===== config.mk =====
export PLATFORM = asap7
export DESIGN_NAME = cycle_ctrl
export DESIGN_NICKNAME = d
export VERILOG_FILES = /design/src/rtl/core85_pkg.sv /design/src/rtl/cyc_next.sv /design/src/rtl/cycle_ctrl.sv
export SDC_FILE = /design/constraint.sdc
export NUM_CORES = 1
export LEC_CHECK = 0
export BUFFER_PORTS_ARGS = -buffer_cell BUFx2_ASAP7_75t_R
export CAP_MARGIN = 0
export CORE_MARGIN = 1
export CORE_UTILIZATION = 45
export CORNER = TC
export DETAILED_ROUTE_END_ITERATION = 12
export GPL_TIMING_DRIVEN = 0
export PLACE_DENSITY = 0.78
export SETUP_SLACK_MARGIN = 5.0
export SYNTH_ARGS = -nofsm -noshare
export SYNTH_HDL_FRONTEND = slang
export SYNTH_SLANG_ARGS = --single-unit

===== constraint.sdc =====
# times in ps, capacitances in fF
create_clock -name clk -period 270 [get_ports clk]
set_input_delay 40.5 -clock clk [delete_from_list [all_inputs] [get_ports clk]]
set_output_delay 40.5 -clock clk [all_outputs]
set_load 1 [all_outputs]

===== src/rtl/core85_pkg.sv =====
// Shared definitions for the 8085 core: ienb and instruction-info bit
// positions, T-state encodings and bus status codes.
package core85_pkg;

    // ienb bit positions
    localparam int IENB_RRD = 0;
    localparam int IENB_RWR = 1;
    localparam int IENB_COD = 2;
    localparam int IENB_DAT = 3;
    localparam int IENB_PC  = 4;
    localparam int IENB_PD  = 5;

    // decoded instruction info bit positions
    localparam int INST_GO6   = 0;
    localparam int INST_DAD   = 1;
    localparam int INST_HLT   = 2;
    localparam int INST_DIO   = 3;
    localparam int INST_CY_LO = 4;
    localparam int INST_RW_LO = 8;
    localparam int INST_CD_LO = 12;
    localparam int INST_CCC   = 16;

    // T-state encodings; TH uses 0 so that every T-state keeps its own code
    localparam logic [2:0] ST_TH = 3'd0;
    localparam logic [2:0] ST_T1 = 3'd1;
    localparam logic [2:0] ST_T2 = 3'd2;
    localparam logic [2:0] ST_T3 = 3'd3;
    localparam logic [2:0] ST_T4 = 3'd4;
    localparam logic [2:0] ST_T5 = 3'd5;
    localparam logic [2:0] ST_T6 = 3'd6;
    localparam logic [2:0] ST_TW = 3'd7;

    // bus status {s1,s0}
    localparam logic [1:0] STAT_FETCH = 2'b11;
    localparam logic [1:0] STAT_READ  = 2'b10;
    localparam logic [1:0] STAT_WRITE = 2'b01;
    localparam logic [1:0] STAT_IDLE  = 2'b00;

endpackage


===== src/rtl/cyc_next.sv =====
// Picks the machine cycle that follows cycle n: the lowest set CY bit whose
// cycle number is above n. When none remains the instruction is done and the
// next cycle is a fresh M1.
module cyc_next
    import core85_pkg::*;
#(
    parameter int INFO_CYC = 4
) (
    input  logic [INFO_CYC-1:0] cy,
    input  logic [2:0]          n,
    output logic [2:0]          next_n,
    output logic                last
);

    // scan from the top down so the lowest qualifying bit wins
    always_comb begin
        next_n = 3'd1;
        last   = 1'b1;
        for (int k = INFO_CYC - 1; k >= 0; k--) begin
            if (cy[k] && ((k + 2) > int'(n))) begin
                next_n = 3'(k + 2);
                last   = 1'b0;
            end
        end
    end

endmodule


===== src/rtl/cycle_ctrl.sv =====
// Machine-cycle / T-state sequencer for the 8085 core. Runs the M1 opcode
// fetch, then the extra M2..M5 cycles flagged in the decoded instruction info,
// inserting READY wait states and parking in TH on HLT. Drives the alureg
// enables and the external bus strobes, all decoded from state.
module cycle_ctrl
    import core85_pkg::*;
#(
    parameter int IENBSIZE = 6,
    parameter int INSTSIZE = 17,
    parameter int INFO_CYC = 4
) (
    input  logic                clk,
    input  logic                rst_,
    input  logic [INSTSIZE-1:0] chk_i,
    input  logic                ready,
    output logic [IENBSIZE-1:0] ienb,
    output logic                rd_,
    output logic                wr_,
    output logic                ale,
    output logic                iom,
    output logic                s1,
    output logic                s0,
    output logic                hlta,
    output logic [2:0]          mcyc,
    output logic [2:0]          tst
);

    logic [2:0]          state, state_nx;
    logic [2:0]          mcyc_q, mcyc_nx;
    logic [15:0]         info;
    logic [INFO_CYC-1:0] chk_cy, info_cy, info_rw, info_cd, cy_sel;
    logic [1:0]          mi;
    logic [2:0]          nx_n;
    logic                nx_last;
    logic                internal, cur_rw, cur_cd;
    logic [1:0]          stat;
    logic                unused_bits;

    assign chk_cy  = chk_i[INST_CY_LO +: INFO_CYC];
    assign info_cy = info[INST_CY_LO +: INFO_CYC];
    assign info_rw = info[INST_RW_LO +: INFO_CYC];
    assign info_cd = info[INST_CD_LO +: INFO_CYC];

    // CCC belongs to alureg; GO6 is only needed live in T4
    assign unused_bits = chk_i[INST_CCC] ^ info[INST_GO6];

    // info is latched only at the end of T4, so T4 itself must see chk_i live
    assign cy_sel = (state == ST_T4) ? chk_cy : info_cy;

    cyc_next #(.INFO_CYC(INFO_CYC)) u_cyc_next (
        .cy     (cy_sel),
        .n      (mcyc_q),
        .next_n (nx_n),
        .last   (nx_last)
    );

    // per-cycle attributes of the current Mn (meaningless in M1, gated there)
    assign mi       = 2'(mcyc_q - 3'd2);
    assign cur_rw   = info_rw[mi];
    assign cur_cd   = info_cd[mi];
    assign internal = info[INST_DAD] && ((mcyc_q == 3'd2) || (mcyc_q == 3'd3));

    // next T-state and machine cycle
    always_comb begin
        state_nx = state;
        mcyc_nx  = mcyc_q;
        case (state)
            ST_T1: state_nx = ST_T2;
            ST_T2: state_nx = (!internal && !ready) ? ST_TW : ST_T3;
            ST_TW: if (ready) state_nx = ST_T3;
            ST_T3: begin
                if (mcyc_q == 3'd1) begin
                    state_nx = ST_T4;
                end else begin
                    state_nx = ST_T1;
                    mcyc_nx  = nx_n;
                end
            end
            ST_T4: begin
                if (chk_i[INST_GO6]) begin
                    state_nx = ST_T5;
                end else if (chk_i[INST_HLT]) begin
                    state_nx = ST_TH;
                    mcyc_nx  = 3'd1;
                end else begin
                    state_nx = ST_T1;
                    mcyc_nx  = nx_n;
                end
            end
            ST_T5: state_nx = ST_T6;
            ST_T6: begin
                if (info[INST_HLT]) begin
                    state_nx = ST_TH;
                    mcyc_nx  = 3'd1;
                end else begin
                    state_nx = ST_T1;
                    mcyc_nx  = nx_n;
                end
            end
            ST_TH: state_nx = ST_TH;
            default: begin
                state_nx = ST_T1;
                mcyc_nx  = 3'd1;
            end
        endcase
    end

    // sequencer state; reset may land mid-cycle and restarts the fetch
    always_ff @(posedge clk or negedge rst_) begin
        if (!rst_) begin
            state  <= ST_T1;
            mcyc_q <= 3'd1;
        end else begin
            state  <= state_nx;
            mcyc_q <= mcyc_nx;
        end
    end

    // capture instruction info at the end of M1 T4; it steers the rest of the instruction
    always_ff @(posedge clk or negedge rst_) begin
        if (!rst_) begin
            info <= '0;
        end else if (state == ST_T4) begin
            info <= chk_i[15:0];
        end
    end

    // bus strobes, status and alureg enables decoded from state
    always_comb begin
        ienb = '0;
        ale  = 1'b0;
        rd_  = 1'b1;
        wr_  = 1'b1;
        hlta = 1'b0;
        stat = STAT_IDLE;
        if (state == ST_TH) begin
            hlta = 1'b1;
        end else if (mcyc_q == 3'd1) begin
            stat = STAT_FETCH;
            ale  = (state == ST_T1);
            rd_  = !((state == ST_T2) || (state == ST_TW) || (state == ST_T3));
            if (state == ST_T2) ienb[IENB_PC]  = 1'b1;
            if (state == ST_T3) ienb[IENB_COD] = 1'b1;
            if (((state == ST_T4) && !chk_i[INST_GO6] && (chk_cy == '0)) ||
                ((state == ST_T6) && (info_cy == '0))) begin
                ienb[IENB_RRD] = 1'b1;
                ienb[IENB_RWR] = 1'b1;
            end
        end else if (internal) begin
            if (cur_cd) ienb[IENB_PD] = 1'b1;
            if ((state == ST_T3) && nx_last && !cur_rw) ienb[IENB_RWR] = 1'b1;
        end else begin
            ale = (state == ST_T1);
            if (cur_cd) ienb[IENB_PD] = 1'b1;
            if (cur_rw) begin
                stat           = STAT_WRITE;
                wr_            = !((state == ST_T2) || (state == ST_TW) || (state == ST_T3));
                ienb[IENB_RRD] = 1'b1;
            end else begin
                stat = STAT_READ;
                rd_  = !((state == ST_T2) || (state == ST_TW) || (state == ST_T3));
                if ((state == ST_T2) && !cur_cd) ienb[IENB_PC]  = 1'b1;
                if (state == ST_T3)              ienb[IENB_DAT] = 1'b1;
                if ((state == ST_T3) && nx_last) ienb[IENB_RWR] = 1'b1;
            end
        end
    end

    assign iom  = (state != ST_TH) && (mcyc_q == 3'd3) && info[INST_DIO];
    assign s1   = stat[1];
    assign s0   = stat[0];
    assign mcyc = mcyc_q;
    assign tst  = (state == ST_TH) ? 3'd7 : state;

endmodule

* Yosys cells after proc, flatten, opt, wreduce, memory -nomap -nowiden *
Cells that the tools add are included.

cells by class
  div/mod/pow operators = 0
  add/subtract/negate cells = 1
  reductions and logical operators = 30
  magnitude comparators = 5
  multiplexer cells = 61
  equality and inequality tests = 13
  bitwise operators = 0
  shift operators = 0
  multipliers = 0

operator list
  operator                                                       count
  2-to-1 mux 3 bit                                               13
  2-to-1 mux 1 bit                                               34
  case mux 3 bit (8 select lines)                                1
  2-to-1 mux 2 bit                                               8
  logical AND 1 bit                                              14
  equality test 3 x 2 -> 1 bit (second input constant)           4
  equality test 3 bit (second input constant)                    4
  case mux 3 bit (3 select lines)                                1
  logical NOT 4 bit                                              2
  equality test 3 x 1 -> 1 bit (second input constant)           2
  greater-than comparator 2 x 3 -> 1 bit (first input constant)  2
  greater-than comparator 3 bit (first input constant)           2
  logical NOT 1 bit                                              6
  2-to-1 mux 6 bit                                               1
  != test 2 bit (second input constant)                          3
  nonzero test 3 bit                                             2
  binary-select mux 1 bit (select 2 bit)                         2
  logical OR 1 bit                                               4
  2-to-1 mux 4 bit                                               1
  logical NOT 3 bit                                              1
  less-than comparator 2 x 3 -> 1 bit (second input constant)    1
  AND reduction 3 bit                                            1
  subtractor 2 bit (second input constant)                       1

word-level totals
  input bits = 20
  logic and storage cells = 113
  bits in read-only memories = 0
  RAM bits = 0
  flip-flop bits (word level) = 22
  memories kept = 0
  output and inout port bits = 19
  bits in latches = 0

* Depth between registers and ports, before layout *
Gate-level depths: netlist of run 1.

  depth in word-level cells = 13
  mapped depth = 7
  depth with buffers taken out = 5

* By module *
From an unflattened synthesis of run 1, not the netlist that was laid out.

unflattened totals
  cells, all modules = 163
  area total of the unflattened synthesis = 21.214 um2

by module, submodules not included
  module      instances  cells an instance  area each (um2)
  cycle_ctrl  1          147                19.668
  cyc_next    1          16                 1.545

* Worst setup path after synthesis of run 1 *
No wires, ideal clock.

  kind = reg-to-output
  start point = reg state[0]
  end point = out ienb[1]
  buffers on the path = 1
  cell stages (with the launch flop) = 7
  arrival time = 237.5 ps
  path slack = -8.0 ps
  cells stage by stage = DFFASRHQNx1 BUFx6f AND2x4 AND3x1 OR2x2 OA33x2 AO33x2

on the way
  word-level cells in the longest chain between the ends = 13

ends and longest elaborated chain
  element                                                RTL line                              RTL
  start, declared                                        cycle_ctrl.sv:28                      logic [2:0] state, state_nx;
  start signal, assigned                                 cycle_ctrl.sv:114                     state <= state_nx;
  equality test 3 bit                                    cycle_ctrl.sv:48, cycle_ctrl.sv:144
  2-to-1 mux 4 bit                                       cycle_ctrl.sv:48                      assign cy_sel = (state == ST_T4) ? chk_cy : info_cy;
  logical AND 1 bit                                      cyc_next.sv:20                        if (cy[k] && ((k + 2) > int'(n))) begin
  2-to-1 mux 1 bit (4 in series)                         cyc_next.sv:20
  logical AND 1 bit                                      cycle_ctrl.sv:151, cycle_ctrl.sv:164
  2-to-1 mux 1 bit or logical AND 1 bit (tied branches)  cycle_ctrl.sv:164, cycle_ctrl.sv:151
  2-to-1 mux 1 bit, on equally long branches             cycle_ctrl.sv:155, cycle_ctrl.sv:151
  2-to-1 mux 1 bit                                       cycle_ctrl.sv:149                     end else if (internal) begin
  2-to-1 mux 2 bit                                       cycle_ctrl.sv:138                     end else if (mcyc_q == 3'd1) begin
  2-to-1 mux 6 bit (*)                                   cycle_ctrl.sv:136                     if (state == ST_TH) begin
  end, declared                                          cycle_ctrl.sv:16                      output logic [IENBSIZE-1:0] ienb,

Every way passes the cells marked *; elsewhere a longest branch is shown, timed or not.

* Final worst setup path of run 1 *
  start point = reg state[1]
  end point = out ienb[1]

Same word-level chain as after synthesis.

==> run_results.csv, run 1 <==
group,metric,value,unit
setup_path,cp_max_fo,6,
outcome,run_status,"finished with violations",
floorplanning,die_h,8.770,µm
setup_path,worstSetupPathType,"reg -> out",
layout,antenna_cells,0,
setup_path,cp_top_family,"compound AO/OA/AOI/OAI gates",
sta,drv_slew,0,
logic_synthesis,synth_comb_area_leader,"simple AND/OR/NAND/NOR gates",
setup_path,startpoint_type,"flop",
setup_path,slowest_stage,"DFFASRHQNx1",
grt,grt_overflow,0,
floorplanning,io_pins,39,
setup_path,endpoint_kind,"primary output",
floorplanning,placementRows,24,
logic_synthesis,synth-simple-area-share,0.2912,
floorplanning,core-area,43.39,µm²
clock_tree,cts_inserted_buffers,3,
floorplanning,die_x,8.770,µm
routing,totalWireLength,504,µm
grt,grtUsageTotal,0.07952,
setup_path,cp_cell_sequence,"BUFx6f, AND2x4, AND3x1, OR2x2, OA33x2, AO33x2, BUFx3",
sta,finalWorstSetupSlack,-81.92,ps
sta,period_share,1.303,
routing,avgRoutedWirePerCell,1.714,µm
placement,dp.cells,264,
setup_path,critical-path-max-stage-delay,67,ps
pwr,p_leak,32.82,nW
floorplanning,dieArea,76.91,µm²
logic_synthesis,syn_area,20.63,µm²
setup_path,ff2ff_setup_slack,-4,ps
sta,setup_tns,-784.9,ps
floorplanning,start_util,0.4755,
logic_synthesis,synth_top_area_cell,"DFFASRHQNx1",
grt,grt_pass1_vias,1699,
sta,worst_slew_pin_slew,105.7,ps
logic_synthesis,synth_xor_area_frac,0.007774,
pwr,power_density,3710,nW/µm²
pwr,power,0.1074,mW
sta,hold_slack,5.236,ps
logic_synthesis,ys_seq_area_frac,0.3859,
setup_path,required,230,ps
grt,busiest_layer,"M2",
routing,routed_via_density,6.269,
layout,fillCellCount,247,
routing,drt_iter0_drc,24,
min_path,hp-class,"in -> reg",
placement,numPortBuffers,37,
sta,period_minus_slack,351.9,ps
grt,grt_use_m4,0.02842,
routing,dr.pass1.iters,4,
logic_synthesis,netlist.area_leader.share,0.3859,
placement,pre_cts_ws,-40.75,ps
layout,fin_cells,294,
setup_path,worstPathArrival,311,ps
clock_tree,clk_latency,48,ps
sta,setup_viol,17,
routing,ant_nets,0,
sta,finalHoldViolCount,0,
logic_synthesis,synth_cell_types,31,
placement,routabilityCongestion,0.5041,
layout,nets,267,
placement,hpwl,342.2,µm
layout,utilization,0.6670,
grt,grtUsagem2,0.1761,
sta,relSlewSlack,0.6696,
sta,rsz0062_at_grt,"true",
flow_run,maxCapViolCount,0,
placement,placed_area,25.62,µm²
clock_tree,htreeDepth,1,
clock_tree,cts_tree,"built",
logic_synthesis,postSynthAreaPerCell,0.1298,µm²
clock_tree,cts.sinks,21,
layout,finalInstanceArea,28.94,µm²
sta,skew,4.179,ps
logic_synthesis,yosysWarnings,1,
layout,final_layout_size_suffix_gt1_frac,0.4756,
grt,m3_usage,0.1603,
logic_synthesis,synth_compound_area_frac,0.2191,
logic_synthesis,postSynthRegisterBits,21,
setup_path,path_buf_inv,2,
logic_synthesis,synth_fa_ha_area_frac,0,
clock_tree,clock-root-buffer,"BUFx2",
clock_tree,clock_path_buffers,2,
sta,max_freq,2842,MHz
layout,area_growth,40.28,%
logic_synthesis,synth_area_leaders,"DFFASRHQNx1, AO21x1, NAND2x1",
outcome,violations,"setup timing",
pwr,ir_drop,1392,µV
routing,remaining_drc_errors,0,
grt,grt_pass1_wl,778,µm
routing,vias,1843,
grt,grt_max_degree,22,
logic_synthesis,synthCells,159,
clock_tree,clk_pin_slew_worst_paths,37,ps
## final timing paths
path,startpoint,depth (start not counted),end
setup / recovery,state[1]$_DFFE_PN0P_,7,ienb[1]
hold / removal,chk_i[15],2,info[15]$_DFFE_PN0P_
setup reg to reg,mcyc[1]$_DFFE_PN0P_,7,mcyc[2]$_DFFE_PN0P_
hold reg to reg,info[9]$_DFFE_PN0P_,2,info[9]$_DFFE_PN0P_
max in group asynchronous,rst_,2,mcyc[0]$_DFFE_PN1P_
min in group asynchronous,rst_,2,state[2]$_DFFE_PN0P_
## synth_stat cells
| library cell | count |
|---|---|
| AND2x2 | 8 |
| AND2x4 | 2 |
| AND3x1 | 9 |
| AND4x1 | 2 |
| AND5x1 | 1 |
| AO21x1 | 19 |
| AO32x1 | 3 |
| AO33x2 | 2 |
| AOI22x1 | 2 |
| BUFx12f | 1 |
| BUFx2 | 3 |
| BUFx3 | 2 |
| BUFx4f | 1 |
| BUFx6f | 2 |
| DFFASRHQNx1 | 21 |
| INVx1 | 20 |
| NAND2x1 | 13 |
| NAND2x2 | 1 |
| NOR2x1 | 13 |
| NOR3x1 | 1 |
| OA211x2 | 6 |
| OA21x2 | 8 |
| OA33x2 | 1 |
| OAI21x1 | 1 |
| OAI22x1 | 1 |
| OR2x2 | 3 |
| OR3x1 | 6 |
| OR4x1 | 3 |
| OR5x1 | 2 |
| TIEHIx1 | 1 |
| XNOR2x2 | 1 |
## cell families after synthesis
group                     Yosys count
AOI/OAI and AO/OA                  43
xor gates and xnor gates            1
buffers and inverters              29
DFF                                21
other                               1
and+or+nand+nor                    64
## state kept, by name, summed over array words and instances (netlist names)
signal  cells
mcyc        3
state       3
info       15
## layout by cell type (no fill, tap or decap), drive strengths merged, types with 3 or more instances in the layout
master      n
BUF        76
DFFASRHQN  21
TIEHI      21
INV        20
AO21       19
NAND2      14
NOR2       13
AND2       10
AND3        9
OA21        8
OA211       6
OR3         6
OR2         3
OR4         3
AO32        3
## final cells by class
cell class | count | area, µm² | area share
buffer | 7 | 0.8894 | 0.03073
clock buffer | 4 | 0.2916 | 0.01008
inverter | 20 | 0.9623 | 0.03325
multi-input combinational | 108 | 10.99 | 0.3798
sequential | 21 | 7.961 | 0.2751
tap | 48 | 1.400 | 0.04836
tie | 21 | 0.9185 | 0.03174
timing repair buffer | 65 | 5.526 | 0.1909
## layer usage
| metal | share of wire | vias up | routed length (µm) |
|---|---|---|---|
| M2 | 0.34 | 986 | 170 |
| M6 | 0 | 0 | 0 |
| M1 | - | 701 | - |
| M4 | 0.13 | 18 | 67 |
| M7 | 0 | - | 0 |
| M5 | 0.030 | 0 | 15 |
| M3 | 0.50 | 138 | 251 |
## report_power, final
part / switching (mW) / leakage, nW / internal [mW]
logic: 0.00625 / 29.4 / 0.00436
clock network: 0.0287 / 0.273 / 0.0152
registers: 0 / 3.14 / 0.0528
## worst register-to-register path, stage by stage, from the launching register on
cell	delay (ps)
DFFASRHQNx1	73
BUFx3	28
NAND2x2	16
NOR2x2	14
OR4x1	45
BUFx3	26
AO32x1	36
AO32x1	34
## timing repair
action,CTS,global route
gates cloned,0,0
pin swaps,12,11
hold endpoints to repair,0,3
hold buffers,0,1
setup buffers,19,9
gates resized for setup,23,9
setup endpoints to repair,16,17
Power figures use the tool's default switching activity.
==> inputs of run 2 (changes only) <==
Settings changed: PLACE_DENSITY 0.78 to 0.72.
==> run 2 against run 1 <==
The flow still finishes with violations (setup timing). Combinational power about the same. Core utilization increased by 1.8 points. Clock skew increased by 0.56 ps. Hold slack got worse by 0.091 ps. Power is 0.39% lower. Critical path depth unchanged. Highest routed layer unchanged.
==> run_results.csv, run 2 (synthesis gave the netlist of run 1 again) <==
group,metric,value,unit
layout,final_layout_size_suffix_gt1_frac,0.4921,
flow_run,maxCapViolCount,0,
clock_tree,htreeDepth,1,
clock_tree,clk_pin_slew_worst_paths,38,ps
setup_path,required,230,ps
sta,setup_tns,-815.2,ps
layout,final_common_cell,"BUFx3",
grt,grtUsageTotal,0.09025,
layout,antenna_cells,0,
floorplanning,core-area,43.39,µm²
routing,avgRoutedWirePerCell,1.840,µm
sta,worst_slew_pin_slew,96.99,ps
setup_path,startpoint_type,"flop",
floorplanning,die_x,8.770,µm
setup_path,worstPathArrival,314,ps
placement,hpwl,384.1,µm
setup_path,endpoint_kind,"primary output",
grt,grt_pass1_wl,876,µm
sta,setup_viol,18,
sta,finalWorstSetupSlack,-84.15,ps
sta,drv_slew,0,
grt,grt_use_m4,0.02788,
sta,skew,4.736,ps
routing,routed_via_density,6.333,
placement,pre_cts_ws,-39.93,ps
layout,area_growth,44.03,%
floorplanning,io_pins,39,
placement,routabilityCongestion,0.5101,
setup_path,worstSetupPathType,"reg -> out",
outcome,run_status,"finished with violations",
layout,largest_reg_flops,15,
placement,numPortBuffers,37,
grt,grt_max_degree,22,
sta,period_share,1.312,
grt,m3_usage,0.1908,
sta,max_freq,2824,MHz
clock_tree,cts_tree,"built",
routing,totalWireLength,552,µm
grt,grtUsagem2,0.1869,
routing,drt_iter0_drc,40,
sta,finalHoldViolCount,0,
pwr,power_density,3599,nW/µm²
layout,fillCellCount,247,
floorplanning,start_util,0.4755,
routing,remaining_drc_errors,0,
outcome,violations,"setup timing",
pwr,p_leak,34.90,nW
clock_tree,clock_path_buffers,2,
layout,nets,273,
floorplanning,placementRows,24,
layout,layout_common_cells,"BUFx3, BUFx2, DFFASRHQNx1, TIEHIx1, AO21x1",
floorplanning,dieArea,76.91,µm²
clock_tree,cts_inserted_buffers,3,
grt,grt_overflow,0,
grt,grt_pass1_vias,1837,
floorplanning,die_h,8.770,µm
routing,dr.pass1.iters,3,
setup_path,cp_max_fo,6,
min_path,hp-class,"in -> reg",
layout,regMostFlops,"info",
routing,ant_nets,0,
clock_tree,clock-root-buffer,"BUFx2",
sta,relSlewSlack,0.6969,
routing,vias,1900,
clock_tree,clk_latency,49,ps
pwr,ir_drop,1445,µV
routing,wl_m4,60,µm
routing,m3_length,282,µm
clock_tree,cts.sinks,21,
sta,period_minus_slack,354.1,ps
sta,rsz0062_at_grt,"true",
grt,busiest_layer,"M3",
routing,m2_length,186,µm
run 2: cell count changes in the layout (fill, tap and decap cells not counted), sizes merged:
cell / delta
BUF: +6
run 2: critical path, stage by stage, from the launching register on:
cell and delay [ps]:
DFFASRHQNx1 66, BUFx6f 24, AND2x4 25, AND3x1 22
OR2x2 25, OA33x2 42, AO33x2 40, BUFx3 19
run 2: final cells by class:
type / count / area [µm²] / share of cell area
multi-input combinational: 108 / 11.04 / 0.3714
sequential: 21 / 7.961 / 0.2679
timing repair buffer: 71 / 6.226 / 0.2095
tap: 48 / 1.400 / 0.04711
inverter: 20 / 0.9914 / 0.03337
tie: 21 / 0.9185 / 0.03091
buffer: 7 / 0.8894 / 0.02993
clock buffer: 4 / 0.2916 / 0.009814
run 2: power breakdown:
group          internal [mW]  leakage, nW  switching [mW]
logic                0.00437         31.5         0.00634
registers             0.0528         3.14               0
clock network         0.0152        0.273          0.0282
total                 0.0723         34.9          0.0346
run 2: repair_timing:
item,in CTS,in global routing
endpoints found under the setup margin,16,20
cloned,0,0
hold endpoints to repair,9,0
hold buffers,1,0
pin swaps,21,11
setup buffers,30,4
resized for setup,28,8
run 2: path summary, 6_finish.rpt:
check,startpoint,endpoint,slack [ps],cells past startpoint
max in group asynchronous,rst_,state[0]$_DFFE_PN1P_,202,2
min in group asynchronous,rst_,state[2]$_DFFE_PN0P_,13,2
worst max register to register,state[2]$_DFFE_PN0P_,mcyc[0]$_DFFE_PN1P_,-11,6
worst min-delay path,chk_i[1],info[1]$_DFFE_PN0P_,5,2
worst min register to register,info[8]$_DFFE_PN0P_,info[8]$_DFFE_PN0P_,69,2
worst max-delay path,state[1]$_DFFE_PN0P_,ienb[1],-84,7
run 2: per-layer routing:
metal / vias to the layer above / part of all wire
M7: - / 0
M6: 0 / 0
M5: 0 / 0.040
M4: 20 / 0.11
M3: 159 / 0.51
M2: 1008 / 0.34
M1: 713 / -
run 2: metrics by stage:
stage                     power, mW  cell area [µm²]  instances    util  hold WS, ps
after floorplan             0.05806            21.52        179       -        13.83
after global placement      0.06502            25.62        264  0.5904        57.21
after detailed placement    0.06525            25.62        264  0.5904        58.14
after CTS                    0.1075            29.42        298  0.6781        5.078
after global routing         0.1106            29.71        300  0.6848        3.435
final                        0.1070            29.71        300  0.6848        5.146
==> inputs of run 3 (changes only) <==
Settings changed: GPL_TIMING_DRIVEN 0 to default.
==> run 3 against run 2 <==
The flow still finishes with violations (setup timing). Combinational power increased by 4%. Design area increased by 3.5%. Sequential share of layout area decreased by 0.91 points. Register-to-register slack got worse by 12 ps. Critical path type unchanged. Hold slack improved by 0.44 ps. Routed wire length decreased by 5.3%. Sequential power about the same. First-iteration DRC count increased by 43%. Core utilization increased by 2.4 points.
==> run_results.csv, run 3 (synthesis gave the netlist of run 1 again) <==
group,metric,value,unit
setup_path,required,230,ps
floorplanning,io_pins,39,
routing,m2_length,180,µm
sta,setup_viol,17,
layout,final_layout_size_suffix_gt1_frac,0.5191,
sta,finalWorstSetupSlack,-79.06,ps
clock_tree,clock_path_buffers,2,
setup_path,endpoint_kind,"primary output",
sta,finalHoldViolCount,0,
clock_tree,cts_inserted_buffers,3,
routing,ant_nets,0,
routing,vias,1862,
layout,fin_cells,310,
setup_path,startpoint_type,"flop",
placement,hpwl,400.1,µm
floorplanning,die_x,8.770,µm
routing,totalWireLength,523,µm
layout,utilization,0.7090,
placement,routabilityCongestion,0.5213,
sta,period_share,1.293,
pwr,ir_drop,1502,µV
sta,period_minus_slack,349.1,ps
grt,grt_overflow,0,
routing,wl_m4,56,µm
pwr,power_density,3488,nW/µm²
clock_tree,clk_pin_slew_worst_paths,37,ps
layout,finalInstanceArea,30.76,µm²
routing,dr.pass1.iters,4,
layout,final_common_cell,"BUFx3",
layout,antenna_cells,0,
layout,nets,283,
outcome,run_status,"finished with violations",
routing,drt_iter0_drc,57,
layout,regMostFlops,"info",
grt,grt_pass1_vias,1838,
floorplanning,die_h,8.770,µm
clock_tree,clock-root-buffer,"BUFx2",
sta,rsz0062_at_grt,"true",
layout,largest_reg_flops,15,
routing,m3_length,268,µm
sta,skew,4.509,ps
floorplanning,placementRows,24,
setup_path,ff2ff_setup_slack,-22,ps
grt,grt_max_degree,22,
floorplanning,start_util,0.4755,
min_path,hp-class,"in -> reg",
setup_path,worstSetupPathType,"reg -> out",
grt,grt_pass1_wl,845,µm
sta,relSlewSlack,0.6931,
setup_path,cp_max_fo,3,
sta,max_freq,2865,MHz
layout,layout_common_cells,"BUFx3, BUFx2, DFFASRHQNx1, TIEHIx1, AO21x1",
floorplanning,dieArea,76.91,µm²
routing,remaining_drc_errors,0,
grt,grtUsageTotal,0.08518,
clock_tree,htreeDepth,1,
outcome,violations,"setup timing",
clock_tree,clk_latency,47,ps
clock_tree,cts_tree,"built",
placement,numPortBuffers,37,
sta,worst_slew_pin_slew,98.21,ps
setup_path,worstPathArrival,309,ps
clock_tree,cts.sinks,21,
routing,avgRoutedWirePerCell,1.687,µm
placement,dp.cells,288,
floorplanning,core-area,43.39,µm²
routing,routed_via_density,6.006,
flow_run,maxCapViolCount,0,
pwr,p_leak,36.86,nW
placement,placed_area,27.60,µm²
layout,area_growth,49.11,%
sta,drv_slew,0,
-- run 3: cell count changes in the layout (fill, tap and decap cells not counted) --
cell,delta
INVx3,-1
BUFx2,-1
AND5x1,-1
BUFx6f,-2
BUFx4f,+1
INVx4,+1
INVx5,+1
BUFx3,+12
INVx1,-1
AND5x2,+1
-- run 3: per-layer routing --
layer  vias up  share of wire  track usage
M6           0              0            0
M3         132           0.51       0.1797
M4          15           0.11      0.02574
M7           -              0            0
M5           0          0.033      0.02581
M2         982           0.34       0.1809
M1         733              -            -
-- run 3: worst max-delay path, stage by stage (launching register included) --
cell,delay [ps]
DFFASRHQNx1,79
BUFx3,30
OA21x2,25
OR2x2,25
OA33x2,41
AO33x2,40
BUFx3,20
-- run 3: path summary, 6_finish.rpt --
check / to / start / depth (start not counted)
setup / recovery: ienb[1] / state[2]$_DFFE_PN0P_ / 6
hold / removal: info[12]$_DFFE_PN0P_ / chk_i[12] / 2
setup reg to reg: mcyc[2]$_DFFE_PN0P_ / state[1]$_DFFE_PN0P_ / 10
hold reg to reg: info[8]$_DFFE_PN0P_ / info[8]$_DFFE_PN0P_ / 2
max in group asynchronous: mcyc[0]$_DFFE_PN1P_ / rst_ / 2
min in group asynchronous: info[6]$_DFFE_PN0P_ / rst_ / 2
-- run 3: final cells by class --
cell class,instances,area (µm²)
fill,223,12.63
multi-input combinational,108,11.21
sequential,21,7.961
timing repair buffer,88,7.917
tap,48,1.400
inverter,20,1.064
tie,21,0.9185
clock buffer,4,0.2916
-- run 3: where the power goes --
group	switching [mW]	internal (mW)
Sequential	0	0.0528
Combinational	0.00644	0.00464
Clock	0.0282	0.0152
-- run 3: what timing repair did --
action	CTS	global route
pin swaps	24	16
setup endpoints to repair	17	19
hold buffers	0	1
setup buffers	12	5
endpoints found under the hold margin	0	6
gates resized for setup	32	14
gates cloned	1	0
-- run 3: stage by stage --
step | TNS [ps] | power, mW | worst slack, ps | hold slack (ps)
after detailed placement | -29.43 | 0.06559 | -23.45 | 58.28
final | -786.2 | 0.1073 | -79.06 | 5.589
after global placement | -20.62 | 0.06536 | -17.68 | 56.87
after CTS | -688.7 | 0.1065 | -79.39 | 0.1529
after floorplan | -4.845 | 0.05806 | -4.845 | 13.83
after global routing | -928.5 | 0.1103 | -86.55 | 3.838
